Note: the PDK is modified. The flow below ran on IHP SG13G2 with a modified .lib file, in which the cells' delays, pin capacitances and power were randomly rescaled. The results are therefore not those of the original IHP SG13G2. The other PDK files (.lef, .gds, wire RC) are unchanged.

$ cat src/rtl/alu_pkg.sv
// Shared definitions for the pipelined ALU: opcode groups, per-group op codes,
// flag bit positions and the controller state encoding.
package alu_pkg;

    localparam logic [1:0] GRP_ARITH = 2'b00;
    localparam logic [1:0] GRP_LOGIC = 2'b01;
    localparam logic [1:0] GRP_SHIFT = 2'b10;
    localparam logic [1:0] GRP_MUL   = 2'b11;

    localparam logic [1:0] OP_ADD  = 2'b00;
    localparam logic [1:0] OP_SUB  = 2'b01;
    localparam logic [1:0] OP_ADC  = 2'b10;
    localparam logic [1:0] OP_SBB  = 2'b11;

    localparam logic [1:0] OP_AND  = 2'b00;
    localparam logic [1:0] OP_OR   = 2'b01;
    localparam logic [1:0] OP_XOR  = 2'b10;
    localparam logic [1:0] OP_NOT  = 2'b11;

    localparam logic [1:0] OP_SLL  = 2'b00;
    localparam logic [1:0] OP_SRL  = 2'b01;
    localparam logic [1:0] OP_SRA  = 2'b10;
    localparam logic [1:0] OP_ROL  = 2'b11;

    localparam logic [1:0] OP_MUL  = 2'b00;
    localparam logic [1:0] OP_MULH = 2'b01;

    // Flags are packed {Z,N,C,V}, so Z is the most significant bit.
    localparam int FLG_Z = 3;
    localparam int FLG_N = 2;
    localparam int FLG_C = 1;
    localparam int FLG_V = 0;

    typedef enum logic [1:0] {
        IDLE = 2'b00,
        MUL  = 2'b01,
        DONE = 2'b10
    } state_t;

    // Only MUL and MULH use the iterative multiplier; the two reserved codes
    // of the multiply group complete in a single cycle.
    function automatic logic isIterMul(input logic [3:0] opcode);
        return (opcode[3:2] == GRP_MUL) && (opcode[1] == 1'b0);
    endfunction

endpackage

$ cat src/rtl/alu_mul_iter.sv
// Iterative shift-add unsigned multiplier: one partial product per clock,
// DATA_WIDTH iterations after start, full 2*DATA_WIDTH product held afterwards.
module alu_mul_iter #(
    parameter int DATA_WIDTH = 8
) (
    input  logic                      clk,
    input  logic                      rst,
    input  logic                      start_i,
    input  logic [DATA_WIDTH-1:0]     a_i,
    input  logic [DATA_WIDTH-1:0]     b_i,
    output logic                      busy_o,
    output logic                      done_o,
    output logic [2*DATA_WIDTH-1:0]   product_o
);

    localparam int W   = DATA_WIDTH;
    localparam int CNW = $clog2(DATA_WIDTH);
    localparam logic [CNW-1:0] LAST = CNW'(W - 1);

    logic [2*W-1:0] mcand_q;
    logic [W-1:0]   mplier_q;
    logic [2*W-1:0] product_q;
    logic [CNW-1:0] count_q;
    logic           busy_q;

    // done_o marks the cycle whose closing edge performs the final iteration.
    assign done_o    = busy_q && (count_q == LAST);
    assign busy_o    = busy_q;
    assign product_o = product_q;

    always_ff @(posedge clk or posedge rst) begin
        if (rst) begin
            mcand_q   <= '0;
            mplier_q  <= '0;
            product_q <= '0;
            count_q   <= '0;
            busy_q    <= 1'b0;
        end else if (start_i) begin
            mcand_q   <= {{W{1'b0}}, a_i};
            mplier_q  <= b_i;
            product_q <= '0;
            count_q   <= '0;
            busy_q    <= 1'b1;
        end else if (busy_q) begin
            if (mplier_q[0]) begin
                product_q <= product_q + mcand_q;
            end
            mcand_q  <= mcand_q << 1;
            mplier_q <= mplier_q >> 1;
            count_q  <= count_q + 1'b1;
            if (done_o) begin
                busy_q <= 1'b0;
            end
        end
    end

endmodule

$ cat src/rtl/alu_pipe.sv
// Registered, valid/ready handshaked ALU with Z/N/C/V flags, a chaining carry
// register for ADC/SBB and an iterative unsigned multiply group.
module alu_pipe
    import alu_pkg::*;
#(
    parameter  int DATA_WIDTH   = 8,
    parameter  int OPCODE_WIDTH = 4,
    localparam int SHW          = $clog2(DATA_WIDTH)
) (
    input  logic                    clk,
    input  logic                    rst,
    input  logic                    in_valid,
    output logic                    in_ready,
    input  logic [DATA_WIDTH-1:0]   a,
    input  logic [DATA_WIDTH-1:0]   b,
    input  logic [OPCODE_WIDTH-1:0] opcode,
    output logic                    out_valid,
    input  logic                    out_ready,
    output logic [DATA_WIDTH-1:0]   result,
    output logic [3:0]              flags,
    output logic                    carry_q
);

    localparam int W   = DATA_WIDTH;
    localparam int MSB = DATA_WIDTH - 1;

    state_t         state_q;
    logic           outValid_q;
    logic [W-1:0]   result_q;
    logic [3:0]     flags_q;
    logic           mulHigh_q;

    logic           inXfer;
    logic           outXfer;
    logic [1:0]     grp;
    logic [1:0]     op;
    logic [SHW-1:0] shamt;

    logic [W-1:0]   aluResult_d;
    logic           aluC_d;
    logic           aluV_d;
    logic [3:0]     aluFlags_d;
    logic [W-1:0]   mulResult_d;
    logic [3:0]     mulFlags_d;

    logic [W:0]     arith;
    logic           carryIn;
    logic [2*W-1:0] sllExt;
    logic [2*W-1:0] rolExt;
    logic [W:0]     srlExt;
    logic [W:0]     sraExt;

    logic           mulStart;
    logic           mulBusy;
    logic           mulDone;
    logic [2*W-1:0] mulProduct;

    assign grp   = opcode[3:2];
    assign op    = opcode[1:0];
    assign shamt = b[SHW-1:0];

    assign in_ready  = (state_q == IDLE) && (!outValid_q || out_ready);
    assign inXfer    = in_valid && in_ready;
    assign outXfer   = outValid_q && out_ready;
    assign out_valid = outValid_q;
    assign result    = result_q;
    assign flags     = flags_q;

    assign mulStart = inXfer && isIterMul(opcode);

    alu_mul_iter #(
        .DATA_WIDTH (DATA_WIDTH)
    ) u_mul (
        .clk       (clk),
        .rst       (rst),
        .start_i   (mulStart),
        .a_i       (a),
        .b_i       (b),
        .busy_o    (mulBusy),
        .done_o    (mulDone),
        .product_o (mulProduct)
    );

    // Shifters work on widened copies so the last bit shifted out lands in a
    // fixed position (and is naturally zero for a shift of 0).
    always_comb begin
        carryIn = (op == OP_ADC || op == OP_SBB) ? carry_q : 1'b0;
        if (op[0]) begin
            arith = {1'b0, a} - {1'b0, b} - {{W{1'b0}}, carryIn};
        end else begin
            arith = {1'b0, a} + {1'b0, b} + {{W{1'b0}}, carryIn};
        end
        sllExt = {{W{1'b0}}, a} << shamt;
        rolExt = {a, a} << shamt;
        srlExt = {a, 1'b0} >> shamt;
        sraExt = $signed({a, 1'b0}) >>> shamt;
    end

    always_comb begin
        aluResult_d = '0;
        aluC_d      = 1'b0;
        aluV_d      = 1'b0;
        case (grp)
            GRP_ARITH: begin
                aluResult_d = arith[W-1:0];
                aluC_d      = arith[W];
                if (op[0]) begin
                    aluV_d = (a[MSB] != b[MSB]) && (arith[MSB] != a[MSB]);
                end else begin
                    aluV_d = (a[MSB] == b[MSB]) && (arith[MSB] != a[MSB]);
                end
            end
            GRP_LOGIC: begin
                case (op)
                    OP_AND:  aluResult_d = a & b;
                    OP_OR:   aluResult_d = a | b;
                    OP_XOR:  aluResult_d = a ^ b;
                    default: aluResult_d = ~a;
                endcase
            end
            GRP_SHIFT: begin
                case (op)
                    OP_SLL: begin
                        aluResult_d = sllExt[W-1:0];
                        aluC_d      = sllExt[W];
                    end
                    OP_SRL: begin
                        aluResult_d = srlExt[W:1];
                        aluC_d      = srlExt[0];
                    end
                    OP_SRA: begin
                        aluResult_d = sraExt[W:1];
                        aluC_d      = sraExt[0];
                    end
                    default: aluResult_d = rolExt[2*W-1:W];
                endcase
            end
            default: aluResult_d = '0;
        endcase

        aluFlags_d        = '0;
        aluFlags_d[FLG_Z] = (aluResult_d == '0);
        aluFlags_d[FLG_N] = aluResult_d[MSB];
        aluFlags_d[FLG_C] = aluC_d;
        aluFlags_d[FLG_V] = aluV_d;
    end

    always_comb begin
        mulResult_d       = mulHigh_q ? mulProduct[2*W-1:W] : mulProduct[W-1:0];
        mulFlags_d        = '0;
        mulFlags_d[FLG_Z] = (mulResult_d == '0);
        mulFlags_d[FLG_N] = mulResult_d[MSB];
        mulFlags_d[FLG_C] = !mulHigh_q && (mulProduct[2*W-1:W] != '0);
        mulFlags_d[FLG_V] = 1'b0;
    end

    // Accepting a new op implies the output register is empty or being
    // drained this cycle, so the MUL path can safely clear out_valid.
    always_ff @(posedge clk or posedge rst) begin
        if (rst) begin
            state_q    <= IDLE;
            outValid_q <= 1'b0;
            result_q   <= '0;
            flags_q    <= '0;
            carry_q    <= 1'b0;
            mulHigh_q  <= 1'b0;
        end else begin
            case (state_q)
                IDLE: begin
                    if (inXfer) begin
                        if (isIterMul(opcode)) begin
                            state_q    <= MUL;
                            mulHigh_q  <= (op == OP_MULH);
                            outValid_q <= 1'b0;
                        end else begin
                            result_q   <= aluResult_d;
                            flags_q    <= aluFlags_d;
                            outValid_q <= 1'b1;
                            if (grp == GRP_ARITH) begin
                                carry_q <= aluFlags_d[FLG_C];
                            end
                        end
                    end else if (outXfer) begin
                        outValid_q <= 1'b0;
                    end
                end
                MUL: begin
                    // A non-busy multiplier here can only mean it was lost; never stall.
                    if (mulDone || !mulBusy) begin
                        state_q <= DONE;
                    end
                end
                DONE: begin
                    result_q   <= mulResult_d;
                    flags_q    <= mulFlags_d;
                    outValid_q <= 1'b1;
                    state_q    <= IDLE;
                end
                default: state_q <= IDLE;
            endcase
        end
    end

endmodule
$ cat config.mk
export PLATFORM = ihp-sg13g2
export DESIGN_NAME = alu_pipe
export DESIGN_NICKNAME = d
export VERILOG_FILES = /design/src/rtl/alu_pkg.sv /design/src/rtl/alu_mul_iter.sv /design/src/rtl/alu_pipe.sv
export SDC_FILE = /design/constraint.sdc
export NUM_CORES = 1
export LEC_CHECK = 0
export ABC_AREA = 1
export BUFFER_PORTS_ARGS = -buffer_cell sg13g2_buf_2
export CORE_AREA = 25 25 189 192
export CTS_BUF_LIST = sg13g2_buf_8
export CTS_CLUSTER_SIZE = 4
export DETAILED_ROUTE_END_ITERATION = 10
export DIE_AREA = 0 0 214 217
export LIB_FILES = /design/modified/sg13g2_stdcell_typ_1p20V_25C.lib
export PLACE_DENSITY_LB_ADDON = 0.12
export SYNTH_ARGS = -nofsm -noshare
export SYNTH_HDL_FRONTEND = slang
export SYNTH_SLANG_ARGS = --single-unit
$ cat constraint.sdc
create_clock -name clk -period 4.5 [get_ports clk]
set_input_delay 0.9 -clock clk [delete_from_list [all_inputs] [get_ports clk]]
set_output_delay 0.9 -clock clk [all_outputs]
set_load 0.01 [all_outputs]
$ cat ihp-sg13g2_excerpts/config.mk
# Excerpt of ihp-sg13g2/config.mk
# A value set with ?= is a default, which the design's own settings replace.
export DONT_USE_CELLS += \
sg13g2_lgcp_1 \
sg13g2_sighold \
sg13g2_slgcp_1 \
sg13g2_dfrbp_2
export CORE_MARGIN ?= 17.5
export PLACE_DENSITY ?= 0.65
export MIN_ROUTING_LAYER    ?= Metal2
export MAX_ROUTING_LAYER    ?= Metal5
$ cat ihp-sg13g2_excerpts/tech.lef
# Excerpt of ihp-sg13g2/lef/sg13g2_tech.lef
LAYER Metal2
  TYPE ROUTING ;
  DIRECTION VERTICAL ;
  PITCH 0.48 ;
  WIDTH 0.20 ;
END Metal2
LAYER Metal3
  TYPE ROUTING ;
  DIRECTION HORIZONTAL ;
  PITCH 0.42 ;
  WIDTH 0.20 ;
END Metal3
LAYER Metal4
  TYPE ROUTING ;
  DIRECTION VERTICAL ;
  PITCH 0.48 ;
  WIDTH 0.20 ;
END Metal4
LAYER Metal5
  TYPE ROUTING ;
  DIRECTION HORIZONTAL ;
  PITCH 0.42 ;
  WIDTH 0.20 ;
END Metal5
# Excerpt of ihp-sg13g2/lef/sg13g2_stdcell.lef
SITE CoreSite
  CLASS CORE ;
  SIZE 0.48 BY 3.78 ;
END CoreSite
$ cat ihp-sg13g2_excerpts/setRC.tcl
# Excerpt of ihp-sg13g2/setRC.tcl
# Resistance in kohm and capacitance in pF, per um of wire. Final timing uses extracted values instead.
set_layer_rc -layer Metal2 -resistance 2.53519E-03 -capacitance 1.69121E-04
set_layer_rc -layer Metal3 -resistance 1.54329E-03 -capacitance 1.82832E-04
set_layer_rc -layer Metal4 -resistance 6.31424E-04 -capacitance 1.66454E-04
set_layer_rc -layer Metal5 -resistance 6.84051E-04 -capacitance 8.57431E-05
set_wire_rc -signal -resistance 2.07259E-03 -capacitance 1.73072E-04
set_wire_rc -clock -resistance 2.48603E-03 -capacitance 1.44812E-04
$ cat ihp-sg13g2_excerpts/modified/cells.lib
/* modified .lib: these are not the original PDK's values */
/* An excerpt, not the whole library; the values are the modified ones that the flow read. Cells:
   for some kinds of gate, the type with the most total area after synthesis. Some cells of the
   worst setup path after synthesis are included. Delay tables are given for some arcs of that path,
   cut to the rows and columns near its slews and loads. Where several tables fit an arc's edges,
   the slowest sets its delay; tables that set no delay on this path are left out. The other tables
   are samples, cut to their first index points. Other cells, attributes and tables are omitted. */
/* /design/modified/sg13g2_stdcell_typ_1p20V_25C.lib (modified) */
library (sg13g2_stdcell_typ_1p20V_25C) {
  delay_model : table_lookup;
  capacitive_load_unit (1,pf);
  leakage_power_unit : "1pW";
  time_unit : "1ns";
  voltage_unit : "1V";
  nom_voltage : 1.2;
  power_lut_template (POWER_7x7ds1) {
    variable_1 : input_transition_time;
    variable_2 : total_output_net_capacitance;
  }
  lu_table_template (TIMING_DELAY_7x7ds1) {
    variable_1 : input_net_transition;
    variable_2 : total_output_net_capacitance;
  }
  power_lut_template (passive_POWER_7x1ds1) {
    variable_1 : input_transition_time;
  }
  cell (sg13g2_a21oi_1) {
    area : 9.072;
    cell_leakage_power : 106.464;
    pin (Y) {
      direction : "output";
      function : "!((A1*A2)+B1)";
    }
    pin (A1) {
      direction : "input";
      capacitance : 0.00409893;
      rise_capacitance : 0.00406085;
      fall_capacitance : 0.00413701;
    }
    pin (A2) {
      direction : "input";
      capacitance : 0.00414731;
      rise_capacitance : 0.00421032;
      fall_capacitance : 0.0040843;
    }
    pin (B1) {
      direction : "input";
      capacitance : 0.00391447;
      rise_capacitance : 0.00401037;
      fall_capacitance : 0.00381859;
    }
  }
  cell (sg13g2_a221oi_1) {
    area : 14.5152;
    pin (Y) {
      direction : "output";
      function : "!((A1*A2)+(B1*B2)+C1)";
      timing () {
        related_pin : "B1";
        timing_sense : negative_unate;
        timing_type : combinational;
        when : "(A1 * !A2 * B2 * !C1)";
        cell_rise (TIMING_DELAY_7x7ds1) {
          index_1 ("0.0186, 0.0966");
          index_2 ("0.001, 0.0234, 0.039");
          values ( \
            "0.11166, 0.346591, 0.507531", \
            "0.142863, 0.381362, 0.542999" \
          );
        }
      }
    }
    pin (A1) {
      direction : "input";
      capacitance : 0.00403451;
      rise_capacitance : 0.0040001;
      fall_capacitance : 0.00406892;
    }
    pin (A2) {
      direction : "input";
      capacitance : 0.00408336;
      rise_capacitance : 0.00414903;
      fall_capacitance : 0.0040177;
    }
    pin (B1) {
      direction : "input";
      capacitance : 0.00397736;
      rise_capacitance : 0.00396605;
      fall_capacitance : 0.00398868;
    }
    pin (B2) {
      direction : "input";
      capacitance : 0.004108;
      rise_capacitance : 0.00419594;
      fall_capacitance : 0.00402008;
    }
    pin (C1) {
      direction : "input";
      capacitance : 0.00388402;
      rise_capacitance : 0.00398938;
      fall_capacitance : 0.00377866;
    }
  }
  cell (sg13g2_and3_1) {
    area : 12.7008;
    cell_leakage_power : 148.129;
    pin (X) {
      direction : "output";
      function : "(A*B*C)";
      timing () {
        related_pin : "A";
        timing_sense : positive_unate;
        timing_type : combinational;
        cell_rise (TIMING_DELAY_7x7ds1) {
          index_1 ("0.0186, 0.0966, 0.174");
          index_2 ("0.001, 0.0234");
          values ( \
            "0.0961934, 0.177094", \
            "0.130219, 0.211665", \
            "0.154988, 0.238077" \
          );
        }
      }
    }
    pin (A) {
      direction : "input";
      capacitance : 0.00334715;
      rise_capacitance : 0.00333775;
      fall_capacitance : 0.00335654;
    }
    pin (B) {
      direction : "input";
      capacitance : 0.00331902;
      rise_capacitance : 0.00337462;
      fall_capacitance : 0.00326342;
    }
    pin (C) {
      direction : "input";
      capacitance : 0.00332967;
      rise_capacitance : 0.00340113;
      fall_capacitance : 0.00325822;
    }
  }
  cell (sg13g2_buf_1) {
    area : 7.2576;
    cell_leakage_power : 177.61;
    pin (X) {
      direction : "output";
      function : "A";
    }
    pin (A) {
      direction : "input";
      capacitance : 0.00226339;
      rise_capacitance : 0.00229273;
      fall_capacitance : 0.00223405;
    }
  }
  cell (sg13g2_buf_4) {
    area : 14.5152;
    pin (X) {
      direction : "output";
      function : "A";
      timing () {
        related_pin : "A";
        timing_sense : positive_unate;
        timing_type : combinational;
        cell_fall (TIMING_DELAY_7x7ds1) {
          index_1 ("0.0186, 0.0966");
          index_2 ("0.001, 0.0936");
          values ( \
            "0.0487068, 0.0987839", \
            "0.0778792, 0.128743" \
          );
        }
      }
    }
    pin (A) {
      direction : "input";
      capacitance : 0.00370215;
      rise_capacitance : 0.0038592;
      fall_capacitance : 0.00354511;
    }
  }
  cell (sg13g2_buf_8) {
    area : 23.5872;
    pin (X) {
      direction : "output";
      function : "A";
      timing () {
        related_pin : "A";
        timing_sense : positive_unate;
        timing_type : combinational;
        cell_rise (TIMING_DELAY_7x7ds1) {
          index_1 ("0.0186, 0.0966");
          index_2 ("0.001, 0.1872, 0.312");
          values ( \
            "0.0435789, 0.100395, 0.134611", \
            "0.0730692, 0.130802, 0.164902" \
          );
        }
      }
    }
    pin (A) {
      direction : "input";
      capacitance : 0.00856578;
      rise_capacitance : 0.00870885;
      fall_capacitance : 0.00842272;
    }
  }
  cell (sg13g2_dfrbpq_1) {
    area : 48.9888;
    cell_leakage_power : 530.937;
    pin (Q) {
      direction : "output";
      function : "IQ";
      timing () {
        related_pin : "CLK";
        timing_sense : non_unate;
        timing_type : rising_edge;
        cell_rise (TIMING_DELAY_7x7ds1) {
          index_1 ("0.0186, 0.0966, 0.174");
          index_2 ("0.001, 0.0234");
          values ( \
            "0.165691, 0.234849", \
            "0.205516, 0.275284", \
            "0.232725, 0.302365" \
          );
        }
      }
    }
    pin (CLK) {
      direction : "input";
      capacitance : 0.00310204;
      rise_capacitance : 0.00332567;
      fall_capacitance : 0.00284114;
      internal_power () {
        rise_power (passive_POWER_7x1ds1) {
          index_1 ("0.0186, 0.0966, 0.174");
          values ( \
            "0.0114887, 0.0110869, 0.0111144" \
          );
        }
      }
    }
    pin (D) {
      direction : "input";
      capacitance : 0.00158997;
      rise_capacitance : 0.00157867;
      fall_capacitance : 0.00160129;
    }
    pin (RESET_B) {
      direction : "input";
      capacitance : 0.00569706;
      rise_capacitance : 0.00570818;
      fall_capacitance : 0.00568779;
    }
    ff (IQ,IQN) {
      clear : "RESET_B'";
      clocked_on : "CLK";
      next_state : "D";
    }
  }
  cell (sg13g2_inv_1) {
    area : 5.4432;
    cell_leakage_power : 69.3035;
    pin (Y) {
      direction : "output";
      function : "!(A)";
    }
    pin (A) {
      direction : "input";
      capacitance : 0.00309685;
      rise_capacitance : 0.00315274;
      fall_capacitance : 0.00304097;
    }
  }
  cell (sg13g2_inv_4) {
    area : 10.8864;
    pin (Y) {
      direction : "output";
      function : "!(A)";
      timing () {
        related_pin : "A";
        timing_sense : negative_unate;
        timing_type : combinational;
        cell_fall (TIMING_DELAY_7x7ds1) {
          index_1 ("0.0966, 0.174");
          index_2 ("0.001, 0.0936, 0.156");
          values ( \
            "0.0386962, 0.142389, 0.188235", \
            "0.04832, 0.183469, 0.237604" \
          );
        }
      }
    }
    pin (A) {
      direction : "input";
      capacitance : 0.0121188;
      rise_capacitance : 0.0123361;
      fall_capacitance : 0.0119014;
    }
  }
  cell (sg13g2_mux2_1) {
    area : 18.144;
    cell_leakage_power : 283.29;
    pin (X) {
      direction : "output";
      function : "(!S*A0)+(S*A1)";
      timing () {
        related_pin : "A0";
        timing_sense : positive_unate;
        timing_type : combinational;
        cell_rise (TIMING_DELAY_7x7ds1) {
          index_1 ("0.0186, 0.0966");
          index_2 ("0.001, 0.0234");
          values ( \
            "0.068431, 0.1296", \
            "0.0991918, 0.160649" \
          );
        }
      }
    }
    pin (A0) {
      direction : "input";
      capacitance : 0.00347569;
      rise_capacitance : 0.00352876;
      fall_capacitance : 0.0034226;
    }
    pin (A1) {
      direction : "input";
      capacitance : 0.00360576;
      rise_capacitance : 0.00365862;
      fall_capacitance : 0.0035529;
    }
    pin (S) {
      direction : "input";
      capacitance : 0.00631289;
      rise_capacitance : 0.00637074;
      fall_capacitance : 0.00625504;
    }
  }
  cell (sg13g2_nand2_1) {
    area : 7.2576;
    cell_leakage_power : 73.9335;
    pin (Y) {
      direction : "output";
      function : "!(A*B)";
    }
    pin (A) {
      direction : "input";
      capacitance : 0.00346312;
      rise_capacitance : 0.00351317;
      fall_capacitance : 0.00341306;
    }
    pin (B) {
      direction : "input";
      capacitance : 0.00357374;
      rise_capacitance : 0.00371524;
      fall_capacitance : 0.00343224;
    }
  }
  cell (sg13g2_nand2_2) {
    area : 10.8864;
    pin (Y) {
      direction : "output";
      function : "!(A*B)";
      timing () {
        related_pin : "B";
        timing_sense : negative_unate;
        timing_type : combinational;
        cell_fall (TIMING_DELAY_7x7ds1) {
          index_1 ("0.0186, 0.0966, 0.174");
          index_2 ("0.001, 0.0468");
          values ( \
            "0.0389062, 0.154495", \
            "0.0665324, 0.197377", \
            "0.0820425, 0.233975" \
          );
        }
      }
    }
    pin (A) {
      direction : "input";
      capacitance : 0.00670994;
      rise_capacitance : 0.00682106;
      fall_capacitance : 0.00659884;
    }
    pin (B) {
      direction : "input";
      capacitance : 0.00685576;
      rise_capacitance : 0.00714277;
      fall_capacitance : 0.00656874;
    }
  }
  cell (sg13g2_nor2_1) {
    area : 7.2576;
    cell_leakage_power : 77.1189;
    pin (Y) {
      direction : "output";
      function : "!(A+B)";
      internal_power () {
        related_pin : "B";
        rise_power (POWER_7x7ds1) {
          index_1 ("0.0186, 0.0966");
          index_2 ("0.001, 0.0234, 0.039");
          values ( \
            "0.00283408, 0.00336417, 0.00336735", \
            "0.00272824, 0.0030428, 0.00308786" \
          );
        }
      }
    }
    pin (A) {
      direction : "input";
      capacitance : 0.00349678;
      rise_capacitance : 0.00346401;
      fall_capacitance : 0.00352956;
    }
    pin (B) {
      direction : "input";
      capacitance : 0.00335692;
      rise_capacitance : 0.00344169;
      fall_capacitance : 0.00327214;
    }
  }
  cell (sg13g2_nor2_2) {
    area : 10.8864;
    pin (Y) {
      direction : "output";
      function : "!(A+B)";
      timing () {
        related_pin : "B";
        timing_sense : negative_unate;
        timing_type : combinational;
        cell_rise (TIMING_DELAY_7x7ds1) {
          index_1 ("0.0186, 0.0966");
          index_2 ("0.001, 0.0234, 0.039");
          values ( \
            "0.0282654, 0.0903787, 0.131927", \
            "0.0469423, 0.12125, 0.163732" \
          );
        }
        cell_fall (TIMING_DELAY_7x7ds1) {
          index_1 ("0.0186, 0.0966");
          index_2 ("0.001, 0.0234, 0.039");
          values ( \
            "0.017979, 0.0433255, 0.0592", \
            "0.0351563, 0.0792153, 0.0995904" \
          );
        }
      }
    }
    pin (A) {
      direction : "input";
      capacitance : 0.00667382;
      rise_capacitance : 0.00662124;
      fall_capacitance : 0.0067264;
    }
    pin (B) {
      direction : "input";
      capacitance : 0.00644497;
      rise_capacitance : 0.00661379;
      fall_capacitance : 0.00627614;
    }
  }
  cell (sg13g2_o21ai_1) {
    area : 9.072;
    cell_leakage_power : 126.64;
    pin (Y) {
      direction : "output";
      function : "!((A1+A2)*B1)";
      timing () {
        related_pin : "A1";
        timing_sense : negative_unate;
        timing_type : combinational;
        cell_rise (TIMING_DELAY_7x7ds1) {
          index_1 ("0.0186, 0.0966, 0.174");
          index_2 ("0.001, 0.0234");
          values ( \
            "0.0808782, 0.270589", \
            "0.115371, 0.309799", \
            "0.1378, 0.343356" \
          );
        }
      }
      internal_power () {
        related_pin : "B1";
        rise_power (POWER_7x7ds1) {
          index_1 ("0.0186, 0.0966, 0.174");
          index_2 ("0.001, 0.0234");
          values ( \
            "0.00253743, 0.0033069", \
            "0.00230764, 0.00295326", \
            "0.0025298, 0.00273652" \
          );
        }
      }
    }
    pin (A1) {
      direction : "input";
      capacitance : 0.00337155;
      rise_capacitance : 0.00346418;
      fall_capacitance : 0.00327892;
    }
    pin (A2) {
      direction : "input";
      capacitance : 0.0033406;
      rise_capacitance : 0.00352754;
      fall_capacitance : 0.00315366;
    }
    pin (B1) {
      direction : "input";
      capacitance : 0.00320963;
      rise_capacitance : 0.00329962;
      fall_capacitance : 0.00311964;
    }
  }
  cell (sg13g2_xnor2_1) {
    area : 14.5152;
    cell_leakage_power : 325.261;
    pin (Y) {
      direction : "output";
      function : "!(A^B)";
      timing () {
        related_pin : "A";
        timing_sense : non_unate;
        timing_type : combinational;
        cell_rise (TIMING_DELAY_7x7ds1) {
          index_1 ("0.0186, 0.0966");
          index_2 ("0.001, 0.0234, 0.039");
          values ( \
            "0.0495005, 0.169638, 0.251476", \
            "0.0745634, 0.198911, 0.28108" \
          );
        }
      }
    }
    pin (A) {
      direction : "input";
      capacitance : 0.00657749;
      rise_capacitance : 0.00661633;
      fall_capacitance : 0.00653866;
    }
    pin (B) {
      direction : "input";
      capacitance : 0.00595332;
      rise_capacitance : 0.00597824;
      fall_capacitance : 0.0059284;
    }
  }
}
# results with the modified .lib
Cells and area after synthesis, for the excerpt's cell types
{ "synth_cells_by_type": {"columns": ["lib_cell", "count", "area_um2"], "rows": [
  ["dfrbpq_1", 60, 2939.3],
  ["nor2_1", 149, 1081.4],
  ["o21ai_1", 67, 607.8],
  ["a21oi_1", 65, 589.7],
  ["inv_1", 88, 479.0],
  ["nand2_1", 60, 435.5],
  ["xnor2_1", 22, 319.3],
  ["nor2_2", 22, 239.5],
  ["buf_1", 24, 174.2],
  ["a221oi_1", 9, 130.6],
  ["buf_8", 2, 47.2],
  ["inv_4", 4, 43.5],
  ["buf_4", 2, 29.0],
  ["nand2_2", 2, 21.8],
  ["mux2_1", 1, 18.1],
  ["and3_1", 1, 12.7],
  ["other types (17)", 192, 2067.9],
  ["all cells", 770, 9236.6]
]} }

Worst setup path after synthesis, arc by arc
No wires, ideal clock.
{ "synth_launch": {"path_type": "input -> register", "port_arrival_ns": 0.9000} }
{ "synth_arcs": {"columns": ["lib_cell", "pins", "edges", "in_slew_ns", "fanout", "load_pF", "cell_delay_ns", "t_out_ns"], "rows": [
  ["buf_16", "A->X", "fall->fall", 0.0000, 5, 0.0440, 0.0483, 0.9483],
  ["inv_8", "A->Y", "fall->rise", 0.0184, 2, 0.0154, 0.0261, 0.9744],
  ["buf_8", "A->X", "rise->rise", 0.0190, 10, 0.0515, 0.0591, 1.0335],
  ["nor2_2", "B->Y", "rise->fall", 0.0302, 2, 0.0093, 0.0310, 1.0645],
  ["nor2_2", "B->Y", "fall->rise", 0.0216, 6, 0.0314, 0.1130, 1.1775],
  ["inv_4", "A->Y", "rise->fall", 0.1327, 3, 0.0105, 0.0553, 1.2328],
  ["buf_4", "A->X", "fall->fall", 0.0389, 10, 0.0346, 0.0746, 1.3073],
  ["a221oi_1", "B1->Y", "fall->rise", 0.0323, 1, 0.0034, 0.1428, 1.4502],
  ["nor2_1", "B->Y", "rise->fall", 0.1353, 1, 0.0033, 0.0526, 1.5028],
  ["nor2_1", "B->Y", "fall->rise", 0.0405, 1, 0.0032, 0.0500, 1.5528],
  ["inv_1", "A->Y", "rise->fall", 0.0446, 1, 0.0066, 0.0505, 1.6033],
  ["nor3_2", "B->Y", "fall->rise", 0.0380, 2, 0.0077, 0.0918, 1.6950],
  ["nand2_1", "B->Y", "rise->fall", 0.0811, 1, 0.0033, 0.0757, 1.7707],
  ["nor2_1", "B->Y", "fall->rise", 0.0481, 1, 0.0035, 0.0541, 1.8248],
  ["nand2_1", "A->Y", "rise->fall", 0.0485, 1, 0.0066, 0.0745, 1.8993],
  ["nor3_2", "B->Y", "fall->rise", 0.0633, 1, 0.0071, 0.0970, 1.9963],
  ["nand2_2", "B->Y", "rise->fall", 0.0801, 1, 0.0066, 0.0763, 2.0726],
  ["nor3_2", "B->Y", "fall->rise", 0.0534, 1, 0.0067, 0.0923, 2.1649],
  ["nor2b_2", "A->Y", "rise->fall", 0.0771, 1, 0.0063, 0.0394, 2.2043],
  ["nor2_2", "B->Y", "fall->rise", 0.0262, 1, 0.0016, 0.0317, 2.2360]
]} }
{ "synth_path_end": {"arrival_ns": 2.2360, "required_time_ns": 4.3760, "slack_ns": 2.1400} }

# results with the modified .lib
==> flow_metrics.py <==
metrics = {
    "routing": {
        "metal2Wirelength_um": 11420,
        "routed_wirelength_um": 22260,
        "avgRoutedWirePerCell_um": 26.69,
        "drtIter0Drc": 295,
        "drcViolationCount": 0,
        "ant_nets": 0,
        "route.metal3.wl_um": 9969,
        "firstDrtPassIters": 4,
        "vias": 5122,
        "vias_per_cell": 6.141,
        "metal4WireLength_um": 870,
    },
    "worst_hold_path": {
        "hold_class": "register to register",
        "min-delay-start": "state_q[1]$_DFFE_PP0P_",
        "hold_path_depth": 1,
    },
    "floorplanning": {
        "initial_core_util_pct": 34.82,
        "num_io_pins": 39,
        "core_area_um2": 26530,
        "die_height_um": 217,
        "die_area_um2": 46440,
        "die-width_um": 214,
        "taps": 0,
        "std_cell_rows": 43,
    },
    "clocking": {
        "numCtsBuffers": 17,
        "cts_sinks": 60,
        "htree_levels": 4,
        "cts_tree": "done",
        "root_buffer": "buf_8",
        "clk_latency_ns": 0.17,
        "postCtsSetupRepairBufs": 0,
        "cts_resized": 0,
        "cts_max_path_buffers": 2,
        "cts_hold_buf": 0,
        "clkTransAtPathRegs_ns": 0.02,
    },
    "power": {
        "combPwrFrac_pct": 37.2,
        "clkPwrFrac_pct": 17.7,
        "switching_share_pct": 31.55,
        "power.internal_uw": 1805,
        "ir_drop_uv": 4214,
        "p_per_area_nw_per_um2": 265.3,
        "power.switching_uw": 832.1,
        "p_leak_uw": 0.9390,
        "p_seq_share_pct": 45.1,
    },
    "synthesis": {
        "synth-compound-area-share_pct": 16.89,
        "synth_cell_type_count": 33,
        "synth_fp_nets": 794,
        "ys_warn_count": 1,
        "synth_top_area_share_pct": 31.82,
        "post-synth-top-area-cell": "dfrbpq_1",
        "synth.area.top_cells": "dfrbpq_1, nor2_1, o21ai_1",
        "synth_comb_area_leader": "simple AND/OR/NAND/NOR gates",
        "synth_commonest_cells": "nor2_1, inv_1, o21ai_1, a21oi_1",
        "synth_seq_cells": 60,
        "seq_area_frac_synth_pct": 31.82,
        "synth.area.mux_share_pct": 0.1964,
        "syn_area_per_cell_um2": 12.00,
        "netlist_instances": 770,
        "yosys.area_share.simple_pct": 35.52,
        "synthFlopType": "dfrbpq_1",
        "synth_area_um2": 9237,
        "synth-xor-area-share_pct": 5.029,
        "yosys.cell_count.top_type": "nor2_1",
    },
    "setup_path": {
        "worstRegToRegCells": 11,
        "crit_chain": "buf_2, inv_8, buf_1, nor2_2, inv_1, nor2_1, nor3_1, nor3_1, nor2_1, nor2_1, nor2_1, nor2_1, nor2_1, nand2_1, nor2_1, nand2_1, nor3_2, nand2_2, nor3_2, nor2b_2, nor2_2",
        "cp.arrival_ns": 2.82,
        "crit_top_cell": "nor2_1",
        "critPathLaunch": "opcode[1]",
        "path_delay_family": "simple AND/OR/NAND/NOR gates",
        "r2r-start": "out_valid$_DFFE_PP0P_",
        "cp_slowest_cell": "inv_1",
        "cp_data_required_time_ns": 4.54,
        "cp-start-kind": "primary input",
        "end_kind": "register",
        "crit_path_max_incr_delay_ns": 0.20,
        "path_max_fanout": 8,
        "cp_num_cells": 21,
        "path_buf_inv": 4,
        "worstSetupPathType": "primary input to register",
    },
    "grt": {
        "overflow": 0,
        "grt_pass1_wl_um": 35000,
        "antenna_found_initial": 0,
        "grt_pass1_vias": 5324,
        "grt_max_degree": 17,
        "grt_usage_pct": 6.544,
    },
    "layout": {
        "fin_util_pct": 37.48,
        "nets": 856,
        "diodes": 0,
        "syn2layout_area_growth_pct": 7.621,
        "layout-drive-gt1-share_pct": 15.23,
    },
    "sta": {
        "setup_viol": 0,
        "hold_viol": 0,
        "fmax_mhz": 360.6,
        "tightestPinTransition_ns": 0.4687,
        "min_period_over_period_pct": 61.63,
        "drv_fanout": 1,
        "finClkSkew_ns": 0.003482,
        "finalCriticalPeriod_ns": 2.773,
        "tns_ns": 0,
        "rsz0062_at_grt": "false",
        "drv_slew": 0,
        "slew_headroom_pct": 81.31,
    },
    "job": {
        "drv_cap": 0,
    },
    "place": {
        "dp_hpwl_um": 18330,
        "io_buffers": 38,
        "globalplace.congestion": 0.5304,
    },
    "outcome": {
        "violations": "fanout limit",
        "status": "complete, but fails checks",
    },
}
path summary, 6_finish.rpt:
check / slack [ns] / to
worst max register to register: 2.58 / u_mul.product_o[3]$_DFFE_PP0P_
worst max-delay path: 1.73 / flags[3]$_DFFE_PP0P_
min in group asynchronous: 0.98 / u_mul.count_q[1]$_DFFE_PP0P_
worst min register to register: 0.31 / state_q[1]$_DFFE_PP0P_
worst min-delay path: 0.31 / state_q[1]$_DFFE_PP0P_
max in group asynchronous: 2.75 / flags[1]$_DFFE_PP0P_
power groups by stage:
stage	Clock, uW	Combinational [uW]	Sequential (uW)
2_1_floorplan	0	777	1150
3_3_place_gp	0	977	1200
3_5_place_dp	0	982	1200
4_1_cts	474	986	1190
5_1_grt	498	1090	1210
6_report	468	981	1190
flip-flops by register name (all words and copies together), names as in the netlist:
name and count:
flags 4, u_mul.mplier_q 8, u_mul.mcand_q 16, state_q 2, result 7, carry_q 1
out_valid 1, u_mul.product_o 16, u_mul.count_q 3, mulHigh_q 1, u_mul.busy_o 1
cells in the final DEF (no fill, tap or decap), types with 8 or more instances in the layout:
| cell type | netlist | final |
|---|---|---|
| o21ai_1 | 67 | 67 |
| buf_2 | 8 | 38 |
| nand2b_1 | 12 | 12 |
| inv_1 | 88 | 92 |
| dfrbpq_1 | 60 | 60 |
| xnor2_1 | 22 | 22 |
| nand3b_1 | 8 | 8 |
| nor3_1 | 47 | 47 |
| a221oi_1 | 9 | 9 |
| nand2_1 | 60 | 60 |
| nor2_1 | 149 | 149 |
| nor2b_2 | 21 | 21 |
| xor2_1 | 10 | 10 |
| a22oi_1 | 14 | 14 |
| nor2b_1 | 26 | 26 |
| inv_2 | 9 | 9 |
| nor2_2 | 22 | 22 |
| a21oi_1 | 65 | 65 |
| nor3_2 | 11 | 11 |
| nand3_1 | 13 | 13 |
| buf_1 | 24 | 42 |
| buf_8 | 2 | 17 |
stage by stage:
step / hold slack (ns) / total power, uW / worst slack, ns / instances / cell area, um2
after floorplan: 0.2644 / 1931 / 1.952 / 770 / 9237
after global placement: 0.3007 / 2173 / 1.495 / 813 / 9518
after detailed placement: 0.3075 / 2179 / 1.540 / 813 / 9518
after CTS: 0.3145 / 2653 / 1.718 / 834 / 9941
after global routing: 0.3348 / 2801 / 1.530 / 834 / 9941
final: 0.3102 / 2638 / 1.727 / 834 / 9941
final cells by class:
type                    instances  area, um2
multi-input cells             571       5323
clock inverters                 4      21.77
flip-flops and latches         60       2939
clock buffers                  17      401.0
fillers                      1805      16590
repair buffers                 80      649.6
inverters                     102      606.0
routing by layer:
metal   vias up  track usage [%]  share of wire (%)
Metal1     2653                -                  -
Metal3      115            10.84                 45
Metal2     2354            15.52                 51
Metal4        0           0.2695                3.9
Metal5        -                0                  0
cell families (layout without fill, tap and decap cells):
family                    after synthesis  count (layout)
AOI/OAI and AO/OA                     161             161
xor gates and xnor gates               32              32
buffers and inverters                 139             203
DFF                                    60              60
muxes                                   1               1
and+or+nand+nor                       377             377
Power figures use the tool's default switching activity.
